`config.mk`:
```
export PLATFORM = asap7
export DESIGN_NAME = fft_s0_delay_buf
export DESIGN_NICKNAME = d
export VERILOG_FILES = /design/src/rtl/fft_pkg.sv /design/src/rtl/fft_delay_line.sv /design/src/rtl/fft_s0_delay_buf.sv
export SDC_FILE = /design/constraint.sdc
export NUM_CORES = 2
export LEC_CHECK = 0
export BUFFER_PORTS_ARGS = -buffer_cell BUFx4_ASAP7_75t_R
export CAP_MARGIN = 20
export CORE_MARGIN = 2
export CORE_UTILIZATION = 35
export CORNER = TC
export CTS_CLUSTER_SIZE = 14
export DETAILED_ROUTE_END_ITERATION = 6
export HOLD_SLACK_MARGIN = 15.0
export MAX_ROUTING_LAYER = M5
export SYNTH_ARGS = -nofsm -noshare
export SYNTH_HDL_FRONTEND = slang
export SYNTH_HIERARCHICAL = 1
export SYNTH_MEMORY_MAX_BITS = 65536
export SYNTH_MINIMUM_KEEP_SIZE = 0
export SYNTH_SLANG_ARGS = --single-unit
```
`constraint.sdc`:
```
# times in ps, capacitances in fF
create_clock -name clk -period 300 [get_ports clk]
set_input_delay 15 -clock clk [delete_from_list [all_inputs] [get_ports clk]]
set_output_delay 15 -clock clk [all_outputs]
set_load 2 [all_outputs]
```
`src/rtl/fft_pkg.sv`:
```
// Shared sample format, vector types and stage-0 FSM states for the 512-point,
// 16-lane parallel FFT datapath.
package fft_pkg;

  localparam int SIG        = 1;
  localparam int INT        = 2;
  localparam int FLT        = 6;
  localparam int WIDTH      = SIG + INT + FLT;
  localparam int LANES      = 16;
  localparam int HALF_BEATS = 16;
  localparam int FFT_N      = 512;
  localparam int CNT_W      = 5;

  typedef struct packed {
    logic signed [WIDTH-1:0] re;
    logic signed [WIDTH-1:0] im;
  } cplx_t;

  typedef cplx_t [0:LANES-1] cplx_vec_t;

  typedef enum logic {FILL, PAIR} state_t;

  localparam int VEC_W = $bits(cplx_vec_t);

endpackage

```
`src/rtl/fft_delay_line.sv`:
```
// Generic shift-register delay line: on each enabled cycle the head is loaded
// and every entry moves one place towards the tail.
module fft_delay_line #(
  parameter int DEPTH  = 16,
  parameter int DATA_W = 288
) (
  input  logic              clk,
  input  logic              shift_en,
  input  logic [DATA_W-1:0] din,
  output logic [DATA_W-1:0] tail
);

  // Contents are don't-care after reset, so no reset branch is needed.
  logic [DATA_W-1:0] mem [0:DEPTH-1];

  always_ff @(posedge clk) begin
    if (shift_en) begin
      mem[0] <= din;
      for (int i = 1; i < DEPTH; i++) begin
        mem[i] <= mem[i-1];
      end
    end
  end

  assign tail = mem[DEPTH-1];

endmodule

```
`src/rtl/fft_s0_delay_buf.sv`:
```
// Stage-0 input reorder: buffers the first half-frame and presents x[n+256]/x[n]
// pairs to the radix-2 butterfly with a contiguous 16-beat bfly_en window.
module fft_s0_delay_buf
  import fft_pkg::*;
(
  input  logic                    clk,
  input  logic                    rstn,
  input  logic                    clr,
  input  logic                    din_valid,
  input  logic                    din_sop,
  input  logic signed [WIDTH-1:0] din_i   [0:LANES-1],
  input  logic signed [WIDTH-1:0] din_q   [0:LANES-1],
  output logic signed [WIDTH-1:0] dout1_i [0:LANES-1],
  output logic signed [WIDTH-1:0] dout1_q [0:LANES-1],
  output logic signed [WIDTH-1:0] dout2_i [0:LANES-1],
  output logic signed [WIDTH-1:0] dout2_q [0:LANES-1],
  output logic                    bfly_en,
  output logic                    frame_err
);

  localparam logic [CNT_W-1:0] LAST_FILL = CNT_W'(HALF_BEATS - 1);
  localparam logic [CNT_W-1:0] LAST_PAIR = CNT_W'(2 * HALF_BEATS - 1);

  state_t           state, state_nxt;
  logic [CNT_W-1:0] beat_cnt, cnt_nxt;
  logic             pair_load, sop_restart, shift_en;
  cplx_vec_t        din_vec, tail_vec, dout1_r, dout2_r;
  logic [VEC_W-1:0] tail_flat;

  always_comb begin
    din_vec = '0;
    for (int k = 0; k < LANES; k++) begin
      din_vec[k].re = din_i[k];
      din_vec[k].im = din_q[k];
    end
  end

  // A cleared beat is discarded entirely, so clr also blocks the shift.
  assign shift_en = din_valid & ~clr;

  fft_delay_line #(
    .DEPTH  (HALF_BEATS),
    .DATA_W (VEC_W)
  ) u_delay_line (
    .clk      (clk),
    .shift_en (shift_en),
    .din      (din_vec),
    .tail     (tail_flat)
  );

  assign tail_vec = tail_flat;

  // An early sop makes the current beat beat 0 of a new frame.
  always_comb begin
    state_nxt   = state;
    cnt_nxt     = beat_cnt;
    pair_load   = 1'b0;
    sop_restart = 1'b0;
    if (din_valid) begin
      if (din_sop && beat_cnt != '0) begin
        sop_restart = 1'b1;
        cnt_nxt     = CNT_W'(1);
        state_nxt   = FILL;
      end else begin
        cnt_nxt = beat_cnt + CNT_W'(1);
        unique case (state)
          FILL: if (beat_cnt == LAST_FILL) state_nxt = PAIR;
          PAIR: begin
            pair_load = 1'b1;
            if (beat_cnt == LAST_PAIR) state_nxt = FILL;
          end
          default: state_nxt = FILL;
        endcase
      end
    end
  end

  always_ff @(posedge clk or negedge rstn) begin
    if (!rstn) begin
      state     <= FILL;
      beat_cnt  <= '0;
      dout1_r   <= '0;
      dout2_r   <= '0;
      bfly_en   <= 1'b0;
      frame_err <= 1'b0;
    end else if (clr) begin
      state     <= FILL;
      beat_cnt  <= '0;
      dout1_r   <= '0;
      dout2_r   <= '0;
      bfly_en   <= 1'b0;
      frame_err <= 1'b0;
    end else begin
      state    <= state_nxt;
      beat_cnt <= cnt_nxt;
      bfly_en  <= pair_load;
      if (pair_load) begin
        dout1_r <= din_vec;
        dout2_r <= tail_vec;
      end
      // The downstream twiddle counter cannot tolerate a broken window.
      if (sop_restart || (!din_valid && state == PAIR)) begin
        frame_err <= 1'b1;
      end
    end
  end

  for (genvar k = 0; k < LANES; k++) begin : g_lane
    assign dout1_i[k] = dout1_r[k].re;
    assign dout1_q[k] = dout1_r[k].im;
    assign dout2_i[k] = dout2_r[k].re;
    assign dout2_q[k] = dout2_r[k].im;
  end

endmodule

```
`asap7_excerpts/config.mk`:
```
# Some lines of asap7/config.mk
# A value set with ?= is a default, which the design's own settings replace.
export DONT_USE_CELLS          = *x1p*_ASAP7* *xp*_ASAP7*
export DONT_USE_CELLS          += SDF* ICG*
export PLACE_DENSITY ?= 0.60
export MIN_ROUTING_LAYER       ?= M2
export MIN_CLK_ROUTING_LAYER   ?= M4
export MAX_ROUTING_LAYER       ?= M7
```
`asap7_excerpts/tech.lef`:
```
# Some lines of asap7/lef/asap7_tech_1x_201209.lef
LAYER M2
  TYPE ROUTING ;
  DIRECTION HORIZONTAL ;
  WIDTH 0.018 ;
  PITCH 0.045 0.036 ;
END M2
LAYER M3
  TYPE ROUTING ;
  DIRECTION VERTICAL ;
  PITCH 0.036 ;
  WIDTH 0.018 ;
END M3
LAYER M4
  TYPE ROUTING ;
  DIRECTION HORIZONTAL ;
  PITCH 0.048 ;
  WIDTH 0.024 ;
END M4
LAYER M5
  TYPE ROUTING ;
  DIRECTION VERTICAL ;
  PITCH 0.048 ;
  WIDTH 0.024 ;
END M5
LAYER M6
  TYPE ROUTING ;
  DIRECTION HORIZONTAL ;
  PITCH 0.064 ;
  WIDTH 0.032 ;
END M6
LAYER M7
  TYPE ROUTING ;
  DIRECTION VERTICAL ;
  PITCH 0.064 ;
  WIDTH 0.032 ;
  TYPE ROUTING ;
  DIRECTION VERTICAL ;
END M7
# Some lines of asap7/lef/asap7sc7p5t_28_R_1x_220121a.lef
SITE asap7sc7p5t
  CLASS CORE ;
  SIZE 0.054 BY 0.270 ;
END asap7sc7p5t
```
`asap7_excerpts/setRC.tcl`:
```
# Some lines of asap7/setRC.tcl
# kohm/um and fF/um, for estimates until the routed wires are extracted.
set_layer_rc -layer M2 -resistance 4.62311E-02 -capacitance 1.84542E-01
set_layer_rc -layer M3 -resistance 3.63251E-02 -capacitance 1.53955E-01
set_layer_rc -layer M4 -resistance 2.03083E-02 -capacitance 1.89434E-01
set_layer_rc -layer M5 -resistance 1.93005E-02 -capacitance 1.71593E-01
set_layer_rc -layer M6 -resistance 1.18619E-02 -capacitance 1.76146E-01
set_layer_rc -layer M7 -resistance 1.25311E-02 -capacitance 1.47030E-01
set_wire_rc -signal -resistance 3.23151E-02 -capacitance 1.73323E-01
set_wire_rc -clock -resistance 5.13971E-02 -capacitance 1.44549E-01
```
`asap7_excerpts/cells.lib`:
```
/* An excerpt, not the whole library; the values are those that the flow read. Cells: for some kinds
   of gate, the type with the most total area after synthesis. Some cells of the worst setup path
   after synthesis are included. Delay tables are given for some arcs of that path, cut to the rows
   and columns near its slews and loads. Of an arc's conditions, only those that set its delay on
   the path are kept. Further tables are examples, with their first few index points only. All files
   have the units and conditions of the first. Everything else is left out. */
/* asap7/lib/NLDM/asap7sc7p5t_AO_RVT_TT_nldm_211120.lib.gz */
library (asap7sc7p5t_AO_RVT_TT_nldm_211120) {
  delay_model : table_lookup;
  capacitive_load_unit (1,ff);
  leakage_power_unit : "1pW";
  time_unit : "1ps";
  voltage_unit : "1V";
  nom_temperature : 25;
  nom_voltage : 0.7;
  operating_conditions (PVT_0P7V_25C) {
    process : 1;
    temperature : 25;
    voltage : 0.7;
  }
  lu_table_template (delay_template_7x7_x1) {
    variable_1 : input_net_transition;
    variable_2 : total_output_net_capacitance;
  }
  cell (AO22x2_ASAP7_75t_R) {
    area : 0.1458;
    pin (Y) {
      direction : output;
      function : "(A1 * A2) + (B1 * B2)";
      timing () {
        related_pin : "A2";
        timing_sense : positive_unate;
        timing_type : combinational;
        when : "(A1 * !B1 * B2)";
        cell_rise (delay_template_7x7_x1) {
          index_1 ("10, 20");
          index_2 ("1.44, 2.88, 5.76");
          values ( \
            "23.8295, 27.6489, 34.1777", \
            "27.1508, 30.9604, 37.4819" \
          );
        }
      }
    }
    pin (A1) {
      direction : input;
      capacitance : 0.510194;
    }
    pin (A2) {
      direction : input;
      capacitance : 0.558678;
    }
    pin (B1) {
      direction : input;
      capacitance : 0.546109;
    }
    pin (B2) {
      direction : input;
      capacitance : 0.584891;
    }
  }
}
/* asap7/lib/NLDM/asap7sc7p5t_INVBUF_RVT_TT_nldm_220122.lib.gz */
library (asap7sc7p5t_INVBUF_RVT_TT_nldm_211120) {
  lu_table_template (delay_template_7x7_x1) {
    variable_1 : input_net_transition;
    variable_2 : total_output_net_capacitance;
  }
  cell (BUFx12f_ASAP7_75t_R) {
    area : 0.26244;
    pin (Y) {
      direction : output;
      function : "A";
      timing () {
        related_pin : "A";
        timing_sense : positive_unate;
        timing_type : combinational;
        cell_rise (delay_template_7x7_x1) {
          index_1 ("20, 40, 80");
          index_2 ("11.52, 23.04");
          values ( \
            "22.7676, 27.2723", \
            "27.7024, 32.2982", \
            "34.5034, 39.1339" \
          );
        }
      }
    }
    pin (A) {
      direction : input;
      capacitance : 2.34288;
    }
  }
  cell (BUFx6f_ASAP7_75t_R) {
    area : 0.1458;
    pin (Y) {
      direction : output;
      function : "A";
      timing () {
        related_pin : "A";
        timing_sense : positive_unate;
        timing_type : combinational;
        cell_rise (delay_template_7x7_x1) {
          index_1 ("5, 10, 20");
          index_2 ("2.88, 5.76, 11.52, 23.04, 46.08");
          values ( \
            "14.6889, 17.1104, 21.3629, 29.3102, 44.8283", \
            "16.4199, 18.8364, 23.095, 31.0416, 46.5694", \
            "19.7255, 22.1322, 26.3731, 34.3126, 49.7557" \
          );
        }
      }
    }
    pin (A) {
      direction : input;
      capacitance : 1.20287;
    }
  }
}
/* asap7/lib/NLDM/asap7sc7p5t_OA_RVT_TT_nldm_211120.lib.gz */
library (asap7sc7p5t_OA_RVT_TT_nldm_211120) {
  cell (OA21x2_ASAP7_75t_R) {
    area : 0.10206;
    leakage_power () {
      value : 177.822;
    }
    pin (Y) {
      direction : output;
      function : "(A1 * B) + (A2 * B)";
    }
    pin (A1) {
      direction : input;
      capacitance : 0.554684;
    }
    pin (A2) {
      direction : input;
      capacitance : 0.584891;
    }
    pin (B) {
      direction : input;
      capacitance : 0.572654;
    }
  }
}
/* asap7/lib/NLDM/asap7sc7p5t_SEQ_RVT_TT_nldm_220123.lib */
library (asap7sc7p5t_SEQ_RVT_TT_nldm_220123) {
  lu_table_template (delay_template_7x7) {
    variable_1 : input_net_transition;
    variable_2 : total_output_net_capacitance;
  }
  power_lut_template (passive_power_template_7x1) {
    variable_1 : input_transition_time;
  }
  cell (DFFASRHQNx1_ASAP7_75t_R) {
    area : 0.37908;
    pin (QN) {
      direction : output;
      function : "IQN";
      timing () {
        related_pin : "CLK";
        timing_sense : non_unate;
        timing_type : rising_edge;
        cell_rise (delay_template_7x7) {
          index_1 ("5, 10, 20");
          index_2 ("2.88, 5.76");
          values ( \
            "65.0016, 79.1087", \
            "66.7304, 80.8384", \
            "70.0939, 84.197" \
          );
        }
      }
    }
    pin (CLK) {
      direction : input;
      capacitance : 0.462899;
    }
    pin (D) {
      direction : input;
      capacitance : 0.561679;
    }
    pin (RESETN) {
      direction : input;
      capacitance : 0.73979;
    }
    pin (SETN) {
      direction : input;
      capacitance : 1.07945;
    }
    ff (IQN,IQNN) {
      clear : "!SETN";
      clocked_on : "CLK";
      next_state : "!D";
      preset : "!RESETN";
    }
  }
  cell (DFFHQNx1_ASAP7_75t_R) {
    area : 0.2916;
    leakage_power () {
      value : 229.737;
    }
    pin (QN) {
      direction : output;
      function : "IQN";
    }
    pin (CLK) {
      direction : input;
      capacitance : 0.474736;
      internal_power () {
        when : "(!D * !QN)";
        fall_power (passive_power_template_7x1) {
          index_1 ("5, 10, 20");
          values ( \
            "0.573837, 0.570405, 0.564506" \
          );
        }
      }
    }
    pin (D) {
      direction : input;
      capacitance : 0.558822;
    }
    ff (IQN,IQNN) {
      clocked_on : "CLK";
      next_state : "!D";
    }
  }
}
/* asap7/lib/NLDM/asap7sc7p5t_SIMPLE_RVT_TT_nldm_211120.lib.gz */
library (asap7sc7p5t_SIMPLE_RVT_TT_nldm_211120) {
  lu_table_template (delay_template_7x7_x1) {
    variable_1 : input_net_transition;
    variable_2 : total_output_net_capacitance;
  }
  cell (AND5x2_ASAP7_75t_R) {
    area : 0.2916;
    pin (Y) {
      direction : output;
      function : "(A * B * C * D * E)";
      timing () {
        related_pin : "B";
        timing_sense : positive_unate;
        timing_type : combinational;
        cell_rise (delay_template_7x7_x1) {
          index_1 ("40, 80");
          index_2 ("5.76, 11.52, 23.04");
          values ( \
            "53.0613, 66.2422, 90.0157", \
            "60.2541, 73.6135, 97.5918" \
          );
        }
      }
    }
    pin (A) {
      direction : input;
      capacitance : 0.997415;
    }
    pin (B) {
      direction : input;
      capacitance : 0.948971;
    }
    pin (C) {
      direction : input;
      capacitance : 0.977818;
    }
    pin (D) {
      direction : input;
      capacitance : 0.947618;
    }
    pin (E) {
      direction : input;
      capacitance : 0.934934;
    }
  }
  cell (NAND2x1_ASAP7_75t_R) {
    area : 0.08748;
    leakage_power () {
      value : 91.2355;
    }
    pin (Y) {
      direction : output;
      function : "(!A) + (!B)";
    }
    pin (A) {
      direction : input;
      capacitance : 0.990183;
    }
    pin (B) {
      direction : input;
      capacitance : 0.990331;
    }
  }
  cell (OR2x2_ASAP7_75t_R) {
    area : 0.08748;
    pin (Y) {
      direction : output;
      function : "(A) + (B)";
      timing () {
        related_pin : "B";
        timing_sense : positive_unate;
        timing_type : combinational;
        cell_rise (delay_template_7x7_x1) {
          index_1 ("5, 10, 20");
          index_2 ("1.44, 2.88");
          values ( \
            "17.883, 21.28", \
            "19.582, 23.0386", \
            "22.9323, 26.2979" \
          );
        }
      }
    }
    pin (A) {
      direction : input;
      capacitance : 0.506717;
    }
    pin (B) {
      direction : input;
      capacitance : 0.520764;
    }
  }
}
```
* Cells and area after synthesis, for the excerpt's cell types
** Cells by type
- DFFHQNx1 :: count 4608, total area 1343.693 sq um
- OA21x2 :: count 4320, total area 440.899 sq um
- NAND2x1 :: count 4321, total area 378.001 sq um
- DFFASRHQNx1 :: count 584, total area 221.383 sq um
- AO22x2 :: count 539, total area 78.586 sq um
- BUFx6f :: count 158, total area 23.036 sq um
- BUFx12f :: count 47, total area 12.335 sq um
- AND5x2 :: count 1, total area 0.292 sq um
- OR2x2 :: count 1, total area 0.087 sq um
- types not in the excerpt (19) :: count 6785, total area 380.086 sq um
- all cells :: count 21364, total area 2878.398 sq um

* Cell delays on the worst setup path before layout
OpenSTA, ideal clock, no wires.
** Launch
- Path kind :: register to register
- Clock arrival at the launching flip-flop :: 0.0 ps
** Arcs
- DFFASRHQNx1 :: pins CLK->QN, edge in and out rise->rise, slew at the input 0.0 ps, output load 4.50 fF, arc delay 71.2 ps
- AND5x2 :: pins B->Y, edge in and out rise->rise, slew at the input 52.8 ps, output load 1.58 fF, arc delay 45.8 ps
- OR2x2 :: pins B->Y, edge in and out rise->rise, slew at the input 18.1 ps, output load 1.66 fF, arc delay 22.8 ps
- AND3x1 :: pins C->Y, edge in and out rise->rise, slew at the input 12.5 ps, output load 1.20 fF, arc delay 27.2 ps
- BUFx6f :: pins A->Y, edge in and out rise->rise, slew at the input 17.0 ps, output load 15.15 fF, arc delay 27.9 ps
- BUFx12f :: pins A->Y, edge in and out rise->rise, slew at the input 26.5 ps, output load 12.02 fF, arc delay 24.6 ps
- BUFx6f :: pins A->Y, edge in and out rise->rise, slew at the input 14.8 ps, output load 5.52 fF, arc delay 20.2 ps
- AO22x2 :: pins A2->Y, edge in and out rise->rise, slew at the input 12.5 ps, output load 0.56 fF, arc delay 22.3 ps
** At the end point
- Arrival time :: 262.0 ps
- Data required time :: 281.1 ps
- Path slack :: 19.2 ps

==> flow_metrics.py <==
metrics = {
    "pwr": {
        "power-per-cell-area_nw_per_um2": 17000,
        "p_switching_mw": 13.6,
        "internal_power_mw": 44.0,
        "switching_share_pct": 23.6,
        "p_comb_share_pct": 14.5,
        "clkPwrFrac_pct": 37.8,
        "ir_drop_mv": 8.86,
        "leakagePower_nw": 3060,
        "p_seq_share_pct": 47.8,
    },
    "timing": {
        "max-slew-margin-rel_pct": -45.9,
        "fin_crit_sh_pct": 136,
        "hold_violations": 0,
        "tightestPinTransition_ps": 467,
        "maxSlewViolCount": 130,
        "fin_crit_ps": 408,
        "fin_ws_ps": -108,
        "fin_skew_ps": 16.0,
        "setup_viol": 2028,
        "rsz0062_at_grt": "yes",
        "max_freq_mhz": 2450,
    },
    "clock_tree": {
        "cts_made_buffers": 410,
        "clk_pin_slew_ps": 12,
        "clockRootBuffer": "BUFx24",
        "htreeDepth": 5,
        "cts_max_path_buffers": 4,
        "cts.sinks": 5192,
        "clock_latency_ps": 149,
        "cts_tree": "done",
    },
    "yosys": {
        "synth_area_um2": 2880,
        "postSynthAreaPerCell_um2": 0.135,
        "yosysWarnings": 33,
        "synthTopCellsByArea": "DFFHQNx1 (47%), OA21x2 (15%), NAND2x1 (13%)",
        "synth_top_cell_area_share_pct": 46.7,
        "synth_top_area_cell": "DFFHQNx1",
        "ys_types": 28,
        "synthMostInstantiatedCell": "INVx1",
        "async_flop_share_pct": 11.2,
        "synthCells": 21400,
        "synth-seq-cells": 5192,
        "ys_seq_area_share_pct": 54.4,
        "ys_top_cells_by_count": "INVx1 (4905), DFFHQNx1 (4608), NAND2x1 (4321)",
        "ys.flop_type": "DFFHQNx1",
    },
    "place": {
        "dp_slack_ps": -137,
        "io_buffers": 870,
        "dp_hpwl_mm": 35.5,
        "place_congestion": 0.576,
    },
    "worst_setup_path": {
        "worstSetupEndpointType": "flip-flop",
        "worstPathCellList": "BUFx4 -> BUFx2 -> BUFx2 -> BUFx2 -> BUFx2 -> BUFx2 -> BUFx2 -> INVx2 -> BUFx2 -> AND2x6 -> BUFx6f -> BUFx6f -> BUFx10 -> NAND2x1 -> OA21x2",
        "cp_data_arrival_time_ps": 533,
        "cpPeakStageDelay_ps": 76,
        "path_class": "in -> reg",
        "crit_required_ps": 426,
        "crit_slowest_cell": "NAND2x1",
        "crit_path_max_fanout": 165,
        "timing.reg2reg.setup_slack_ps": -73,
        "cpMostUsedCell": "BUFx2",
        "startpoint_type": "input port",
    },
    "global_route": {
        "grt_pass1_wl_mm": 87.4,
        "grt_pass1_vias": 149000,
        "grt_start_max_net_pins": 166,
        "grtUsageTotal_pct": 9.81,
        "gr-total-overflow": 0,
    },
    "floorplanning": {
        "start_util_pct": 35.1,
        "die_h_um": 94.7,
        "pin_count": 871,
        "die_area_um2": 8970,
        "num_rows": 335,
        "die_x_um": 94.7,
        "core_area_um2": 8200,
    },
    "routing": {
        "firstDrtPassIters": 4,
        "drtAntennaViolNets": 0,
        "routedWlPerCell_um": 2.22,
        "m4_length_mm": 4.68,
        "drt_wl_total_mm": 59.6,
        "drc": 0,
        "wl_m2_mm": 31.1,
        "drt_iter0_markers": 3608,
        "vias": 172000,
        "vias_per_cell": 6.41,
        "dr_wl_m3_mm": 21.2,
    },
    "final_layout": {
        "final_util_pct": 41.5,
        "syn2layout_area_growth_pct": 18.1,
        "diodes": 0,
        "drive_above_1_share_pct": 39.1,
        "fin_nets": 25800,
    },
    "run_status": {
        "violations": "max-slew violations, negative setup slack",
        "status": "finished, violations left",
    },
    "hold_path": {
        "hp-class": "reg -> reg",
    },
    "job": {
        "maxCapViolCount": 0,
    },
}
## power by group through the flow
stage | clock network (mW) | logic, mW | registers (mW)
2_1_floorplan | 0 | 7.07 | 27.6
3_3_place_gp | 0 | 7.29 | 28.1
3_5_place_dp | 0 | 7.35 | 28.1
4_1_cts | 22.0 | 8.23 | 27.6
5_1_grt | 22.7 | 8.82 | 27.8
6_report | 21.8 | 8.34 | 27.6
## worst max-delay path: cells and delay by family
kind,cells,cell delay [ps]
AOI/OAI and AO/OA,1,34
and+or+nand+nor,2,101
buffers and inverters,12,236
## stage by stage
stage,power [mW],instance area (µm²),hold slack (ps),setup TNS (ps),std cells
after floorplan,34.7,2900,-6.16,0,21900
after global placement,35.4,2930,21.0,-117177,22900
after detailed placement,35.5,2930,19.3,-117262,22900
after CTS,57.9,3380,15.0,-41996,26800
after global routing,59.3,3400,40.6,-44909,26800
final,57.7,3400,50.0,-54429,26800
## logic make-up after synthesis
group	after synthesis	synth area share (%)
and+or+nand+nor	4627	14.1
other	1	0.00152
xor gates and xnor gates	1	0.00557
buffers and inverters	6347	12.4
AOI/OAI and AO/OA	5196	19.1
DFF	5192	54.4
## placed cells by master (no fill, tap or decap), types with 431 or more instances in the layout
cell         count
TIEHIx1        584
BUFx24         431
DFFHQNx1      4608
NAND2x1       4320
BUFx2         3358
AO22x2         552
INVx1         4905
DFFASRHQNx1    584
OA21x2        4320
BUFx4          872
## routing by layer
layer,vias up,GRT usage [%],share of wire [%]
M1,71400,-,-
M2,91000,22.5,52
M3,7621,11.2,36
M4,1721,1.96,7.8
M5,0,2.03,4.4
M6,0,-,0
M7,-,-,0
## final cells by class
type / instances / area [µm²]
timing repair buffer: 4616 / 407
sequential: 5192 / 1570
inverter: 4906 / 215
tie: 584 / 25.5
multi-input combinational: 9824 / 957
clock buffer: 494 / 187
tap: 1175 / 34.3
fill: 36700 / 4800
clock inverter: 24 / 8.03
## final timing paths
path | start | cells past startpoint | endpoint
worst max-delay path | clr | 15 | u_delay_line/mem[6][460]
worst max register to register | beat_cnt[2] | 9 | dout1_q[22]
worst min-delay path | u_delay_line/mem[3][23] | 2 | u_delay_line/mem[3][311]
min in group asynchronous | rstn | 13 | dout2_q[11]
worst min register to register | u_delay_line/mem[3][23] | 2 | u_delay_line/mem[3][311]
max in group asynchronous | rstn | 14 | dout1_i[81]
## what timing repair did
item / in CTS / in global routing
endpoints found under the hold margin: 1958 / 0
hold buffers: 3285 / 0
endpoints found under the setup margin: 1153 / 3474
pin swaps: 119 / 58
setup buffers: 35 / 24
gates cloned: 41 / 39
## registers in the layout, indices dropped and copies added (netlist names)
register	flops
u_delay_line/mem	4608
beat_cnt	5
dout1_q	144
frame_err	1
bfly_en	1
state	1
dout2_q	144
dout1_i	144
dout2_i	144
No activity file was read; power rests on OpenSTA's default activity.
